**src/rtl/csr_exec_unit.sv**
```systemverilog
// csr_exec_unit: executes Zicsr requests (CSRRW/S/C and immediate forms) and
// trap-entry bookkeeping against an external machine special register file.
// Optional build macro CSR_CYCLE_EN adds a free-running 64-bit cycle counter
// readable at 0xB00 (low word) and 0xB80 (high word).
module csr_exec_unit #(
  parameter int DATA_W = 32,
  parameter int IDX_W  = 4
) (
  input  logic              I_clk,
  input  logic              I_rst,
  input  logic              I_valid,
  output logic              O_ready,
  input  logic [2:0]        I_funct3,
  input  logic [11:0]       I_csr_addr,
  input  logic [4:0]        I_rs1_idx,
  input  logic [DATA_W-1:0] I_rs1_data,
  input  logic              I_trap,
  input  logic [DATA_W-1:0] I_trap_pc,
  input  logic [DATA_W-1:0] I_trap_cause,
  output logic [IDX_W-1:0]  O_msr_rs,
  input  logic [DATA_W-1:0] I_msr_rdata,
  output logic [IDX_W-1:0]  O_msr_rd,
  output logic              O_msr_wen,
  output logic [DATA_W-1:0] O_msr_wdata,
  output logic              O_done,
  output logic [DATA_W-1:0] O_rd_data,
  output logic              O_illegal,
  output logic [DATA_W-1:0] O_trap_vec
);

  typedef enum logic [2:0] {
    S_IDLE, S_READ, S_WRITE, S_TEPC, S_TCAUSE, S_TVEC, S_DONE
  } state_t;

  localparam logic [IDX_W-1:0] IDX_MISA   = IDX_W'(2);
  localparam logic [IDX_W-1:0] IDX_MTVEC  = IDX_W'(4);
  localparam logic [IDX_W-1:0] IDX_MEPC   = IDX_W'(6);
  localparam logic [IDX_W-1:0] IDX_MCAUSE = IDX_W'(7);

  state_t state_q, state_d;

  // Latched request and trap operands (data only, not reset).
  logic [2:0]        f3_q;
  logic [11:0]       addr_q;
  logic [4:0]        rs1_idx_q;
  logic [DATA_W-1:0] rs1_data_q;
  logic [DATA_W-1:0] pc_q;
  logic [DATA_W-1:0] cause_q;
  logic [DATA_W-1:0] old_q;

  // Result registers presented alongside O_done.
  logic [DATA_W-1:0] rd_data_q;
  logic              illegal_q;
  logic [DATA_W-1:0] trap_vec_q;

  // Decoded view of the latched request.
  logic [1:0]        op;
  logic              wr_req;
  logic              illegal;
  logic              is_ctr;
  logic [IDX_W-1:0]  idx;
  logic [DATA_W-1:0] src;
  logic [DATA_W-1:0] ctr_val;
  logic [DATA_W-1:0] rdval;
  logic [DATA_W-1:0] new_val;

  function automatic logic [IDX_W-1:0] map_idx(input logic [11:0] a);
    case (a)
      12'h300: map_idx = IDX_W'(1);
      12'h301: map_idx = IDX_W'(2);
      12'h304: map_idx = IDX_W'(3);
      12'h305: map_idx = IDX_W'(4);
      12'h340: map_idx = IDX_W'(5);
      12'h341: map_idx = IDX_W'(6);
      12'h342: map_idx = IDX_W'(7);
      12'h343: map_idx = IDX_W'(8);
      12'h344: map_idx = IDX_W'(9);
      default: map_idx = '0;
    endcase
  endfunction

`ifdef CSR_CYCLE_EN
  logic [63:0] cnt_q;

  // Free-running cycle counter.
  always_ff @(posedge I_clk or posedge I_rst) begin
    if (I_rst) cnt_q <= '0;
    else       cnt_q <= cnt_q + 64'd1;
  end

  assign is_ctr  = (addr_q == 12'hB00) || (addr_q == 12'hB80);
  assign ctr_val = (addr_q == 12'hB80) ? DATA_W'(cnt_q[63:32]) : DATA_W'(cnt_q[31:0]);
`else
  assign is_ctr  = 1'b0;
  assign ctr_val = '0;
`endif

  // Decode the latched request: operand source, write need, legality, new value.
  always_comb begin
    op      = f3_q[1:0];
    idx     = map_idx(addr_q);
    src     = f3_q[2] ? DATA_W'(rs1_idx_q) : rs1_data_q;
    wr_req  = (op == 2'b01) || (rs1_idx_q != 5'd0);
    illegal = (op == 2'b00) || ((idx == '0) && !is_ctr) ||
              (wr_req && ((idx == IDX_MISA) || is_ctr));
    rdval   = is_ctr ? ctr_val : I_msr_rdata;
    case (op)
      2'b01:   new_val = src;
      2'b10:   new_val = old_q | src;
      2'b11:   new_val = old_q & ~src;
      default: new_val = old_q;
    endcase
  end

  // State register.
  always_ff @(posedge I_clk or posedge I_rst) begin
    if (I_rst) state_q <= S_IDLE;
    else       state_q <= state_d;
  end

  // Next-state logic and msr port drive.
  always_comb begin
    state_d     = state_q;
    O_ready     = 1'b0;
    O_msr_rs    = '0;
    O_msr_rd    = '0;
    O_msr_wen   = 1'b0;
    O_msr_wdata = '0;
    O_done      = 1'b0;
    case (state_q)
      S_IDLE: begin
        O_ready = !I_trap;
        if (I_trap)       state_d = S_TEPC;
        else if (I_valid) state_d = S_READ;
      end
      S_READ: begin
        O_msr_rs = idx;
        state_d  = (wr_req && !illegal) ? S_WRITE : S_DONE;
      end
      S_WRITE: begin
        O_msr_wen   = 1'b1;
        O_msr_rd    = idx;
        O_msr_wdata = new_val;
        state_d     = S_DONE;
      end
      S_TEPC: begin
        O_msr_wen   = 1'b1;
        O_msr_rd    = IDX_MEPC;
        O_msr_wdata = pc_q;
        state_d     = S_TCAUSE;
      end
      S_TCAUSE: begin
        O_msr_wen   = 1'b1;
        O_msr_rd    = IDX_MCAUSE;
        O_msr_wdata = cause_q;
        state_d     = S_TVEC;
      end
      S_TVEC: begin
        O_msr_rs = IDX_MTVEC;
        state_d  = S_DONE;
      end
      S_DONE: begin
        O_done  = 1'b1;
        state_d = S_IDLE;
      end
      default: state_d = S_IDLE;
    endcase
  end

  // Capture request or trap operands while idle; trap wins over a request.
  always_ff @(posedge I_clk) begin
    if (state_q == S_IDLE) begin
      if (I_trap) begin
        pc_q    <= I_trap_pc;
        cause_q <= I_trap_cause;
      end else if (I_valid) begin
        f3_q       <= I_funct3;
        addr_q     <= I_csr_addr;
        rs1_idx_q  <= I_rs1_idx;
        rs1_data_q <= I_rs1_data;
      end
    end
  end

  // Snapshot the old CSR value during READ for the read-modify-write.
  always_ff @(posedge I_clk) begin
    if (state_q == S_READ) old_q <= rdval;
  end

  // Result registers update on entry to DONE and hold until the next DONE.
  always_ff @(posedge I_clk or posedge I_rst) begin
    if (I_rst) begin
      rd_data_q  <= '0;
      illegal_q  <= 1'b0;
      trap_vec_q <= '0;
    end else begin
      case (state_q)
        S_READ: begin
          if (!(wr_req && !illegal)) begin
            rd_data_q <= illegal ? '0 : rdval;
            illegal_q <= illegal;
          end
        end
        S_WRITE: begin
          rd_data_q <= old_q;
          illegal_q <= 1'b0;
        end
        S_TVEC:  trap_vec_q <= I_msr_rdata & ~DATA_W'(3);
        default: ;
      endcase
    end
  end

  assign O_rd_data  = rd_data_q;
  assign O_illegal  = illegal_q;
  assign O_trap_vec = trap_vec_q;

endmodule
```
**config.mk**
```make
export PLATFORM = ihp-sg13g2
export DESIGN_NAME = csr_exec_unit
export DESIGN_NICKNAME = d
export VERILOG_FILES = /design/src/rtl/csr_exec_unit.sv
export SDC_FILE = /design/constraint.sdc
export NUM_CORES = 1
export LEC_CHECK = 0
export BUFFER_PORTS_ARGS = -buffer_cell sg13g2_buf_2
export CAP_MARGIN = 40
export CORE_MARGIN = 25
export CORE_UTILIZATION = 40
export DETAILED_ROUTE_END_ITERATION = 7
export PLACE_DENSITY = 0.71
export RECOVER_POWER = 100
export SYNTH_ARGS = -nofsm -noshare
export SYNTH_HDL_FRONTEND = slang
export SYNTH_SLANG_ARGS = --single-unit
```
**constraint.sdc**
```tcl
create_clock -name I_clk -period 3 [get_ports I_clk]
set_clock_uncertainty 0.15 [all_clocks]
set_input_delay 0.15 -clock I_clk [delete_from_list [all_inputs] [get_ports I_clk]]
set_output_delay 0.15 -clock I_clk [all_outputs]
set_load 0.005 [all_outputs]
```
==> impl_metrics.ini <==
[pwr]
p_leak_nw = 1580
ir_drop_v = 0.00757
p_per_area_mw_per_mm2 = 475
p_total_w = 0.0128

[timing]
tightest_slew_ns = 0.456
hold_viol_final = 0
max_freq_ghz = 0.423
tns_ns = 0
relSlewSlack_pct = 81.8
final-setup-viol-count = 0
rsz0062_at_grt = no
fanout_violations = 0
period_minus_slack_ns = 2.36
fin_ws_ns = 0.638
final_min_period_over_clock_period_pct = 78.7
slew_violations = 0
fin_hold_ws_ns = 0.0371

[logic_synthesis]
ys.flop_type = dfrbpq_1
synth_top_area_share_pct = 52.2
yosysSeqAreaShare_pct = 52.2
synthDistinctLibCells = 33
syn_avg_cell_area_um2 = 18.5
netlist_instances = 1087
synth-warning-count = 1
synth_area_leaders = dfrbpq_1, mux2_1, o21ai_1
synth_common_cells = dfrbpq_1, mux2_1, o21ai_1
synthMostInstantiatedCell = dfrbpq_1
netlist_area_mm2 = 0.0201
synth_seq_cells = 214
netlist.top_cell.by_area = dfrbpq_1

[route]
drc = 0
routedWlPerCell_um = 30.6
drtIter0Drc = 465
final_antenna_net_count = 0
dr.pass1.iters = 4
vias = 9652
drt-total-wl_um = 52000
viasPerCell = 5.67

[clocking]
clkTransAtPathRegs_ns = 0.03
clockBufferDepth = 3
clk_latency_ns = 0.30
cts.sinks = 214
htreeDepth = 2
cts_buffers = 32
root_buffer = buf_8
tritoncts = built

[final_layout]
syn_to_final_growth_pct = 34.4
final_cells = 1702
diodes = 0
fin_nets = 1854
drive_gt1_share_pct = 11.1

[floorplanning]
die_w_um = 274
rows = 58
die_h_um = 274
num_io_pins = 260
start_util_pct = 41.0
taps = 0
core-area_mm2 = 0.0489
dieArea_mm2 = 0.0751

[global_route]
grt_pass1_wl_um = 77100
track_usage_pct = 8.90
grt.overflow.total = 0
antenna_found_initial = 0
grt_max_degree = 9
grt_pass1_vias = 10100

[placed_design]
dp_slack_ns = 1.01
dp_hpwl_um = 40200
gp_congestion = 0.544
placed_cells = 1518
port_buffers = 257

[hold_path]
hp-class = primary input to async pin

[setup_path]
ff2ff_path_depth = 7
critical_path_class = flip-flop to primary output
startpoint = state_q[1]$_DFFE_PP0P_
endpoint_kind = primary output
cp-start-kind = flip-flop
worst-path-max-fanout = 8
worstReg2RegStart = rs1_idx_q[4]$_DFFE_PP_
cp.required_ns = 2.70
crit_arrival_ns = 2.06

[flow_run]
max_cap_viol_count = 0

[status]
status = finished clean
==> path summary, 6_finish.rpt <==
check / end / slack, ns
worst min-delay path: O_trap_vec[14]$_DFFE_PP0P_ / 0.04
worst max-delay path: O_msr_wdata[18] / 0.64
min in group I_clk: O_trap_vec[5]$_DFFE_PP0P_ / 0.13
worst max register to register: O_rd_data[18]$_DFFE_PP0P_ / 0.78
worst min register to register: O_trap_vec[5]$_DFFE_PP0P_ / 0.13
max in group asynchronous: O_trap_vec[30]$_DFFE_PP0P_ / 1.90
==> per-stage QoR <==
stage          cell area (um^2)  util, %
3_3_place_gp              23400     47.7
4_1_cts                   27200     55.6
6_report                  27000     55.1
3_5_place_dp              23400     47.7
5_1_grt                   27000     55.1
2_1_floorplan             21100        -
==> logic make-up after synthesis <==
| family | Yosys count | synth area share, % |
|---|---|---|
| compound gates | 264 | 12.4 |
| buf+inv | 133 | 6.00 |
| flops | 214 | 52.2 |
| mux | 192 | 17.4 |
| other cells | 2 | 0.0723 |
| simple gates | 282 | 11.9 |
==> layout by cell type (no fill, tap or decap), drive strengths merged, types with 2 or more instances in the layout <==
master | synthesis | final
buf | 94 | 410
dfrbpq | 214 | 214
mux2 | 192 | 192
o21ai | 158 | 158
dlygate4sd3 | 0 | 150
tiehi | 1 | 148
nand2 | 125 | 125
nor2b | 69 | 69
a21oi | 64 | 64
inv | 39 | 40
a22oi | 33 | 33
nand2b | 31 | 31
and2 | 29 | 29
nor2 | 10 | 10
a221oi | 5 | 5
a21o | 4 | 4
nor3 | 4 | 4
nand3 | 3 | 3
and3 | 3 | 3
nor4 | 2 | 2
or2 | 2 | 2
tielo | 1 | 2
==> cell type report <==
type	instances	area, um^2
timing repair buffer	527	5460
fill	2600	22000
sequential	214	10500
inverter	39	212
clock buffer	33	1390
clock inverter	1	7.26
multi-input combinational	738	8330
tie	150	1090
==> state kept, by name, indices dropped and copies added (netlist names), 3 cells and up <==
name and flops:
state_q 3, rs1_data_q 32, pc_q 32, cause_q 32, O_trap_vec 30, addr_q 12
O_rd_data 32, rs1_idx_q 5, f3_q 3, old_q 32
==> per-layer routing <==
| metal | up-vias | track usage, % | wire length, um | part of all wire (%) |
|---|---|---|---|---|
| Metal1 | 4977 | - | - | - |
| Metal2 | 4456 | 22.0 | 27600 | 53 |
| Metal3 | 219 | 14.1 | 23000 | 44 |
| Metal4 | 0 | 0.270 | 1420 | 2.7 |
| Metal5 | - | 0 | 0 | 0 |
==> report_power, final <==
group / switching, W / internal [W]
registers: 0.000625 / 0.00578
clock network: 0.000836 / 0.00147
logic: 0.00201 / 0.00209
==> what timing repair did <==
action                                  CTS  global route
hold endpoints to repair                180             0
hold buffers                            150             0
resized for setup                         0             0
setup buffers                             0             0
endpoints found under the setup margin    0             0
==> worst max-delay path: stages (launching register included) <==
cell and delay (ns):
dfrbpq_1 0.20, nor2b_1 0.30, buf_1 0.26, and2_1 0.29
buf_1 0.23, buf_1 0.23, nand2_1 0.09, o21ai_1 0.06
buf_1 0.12
No activity file was read; power rests on OpenSTA's default activity.
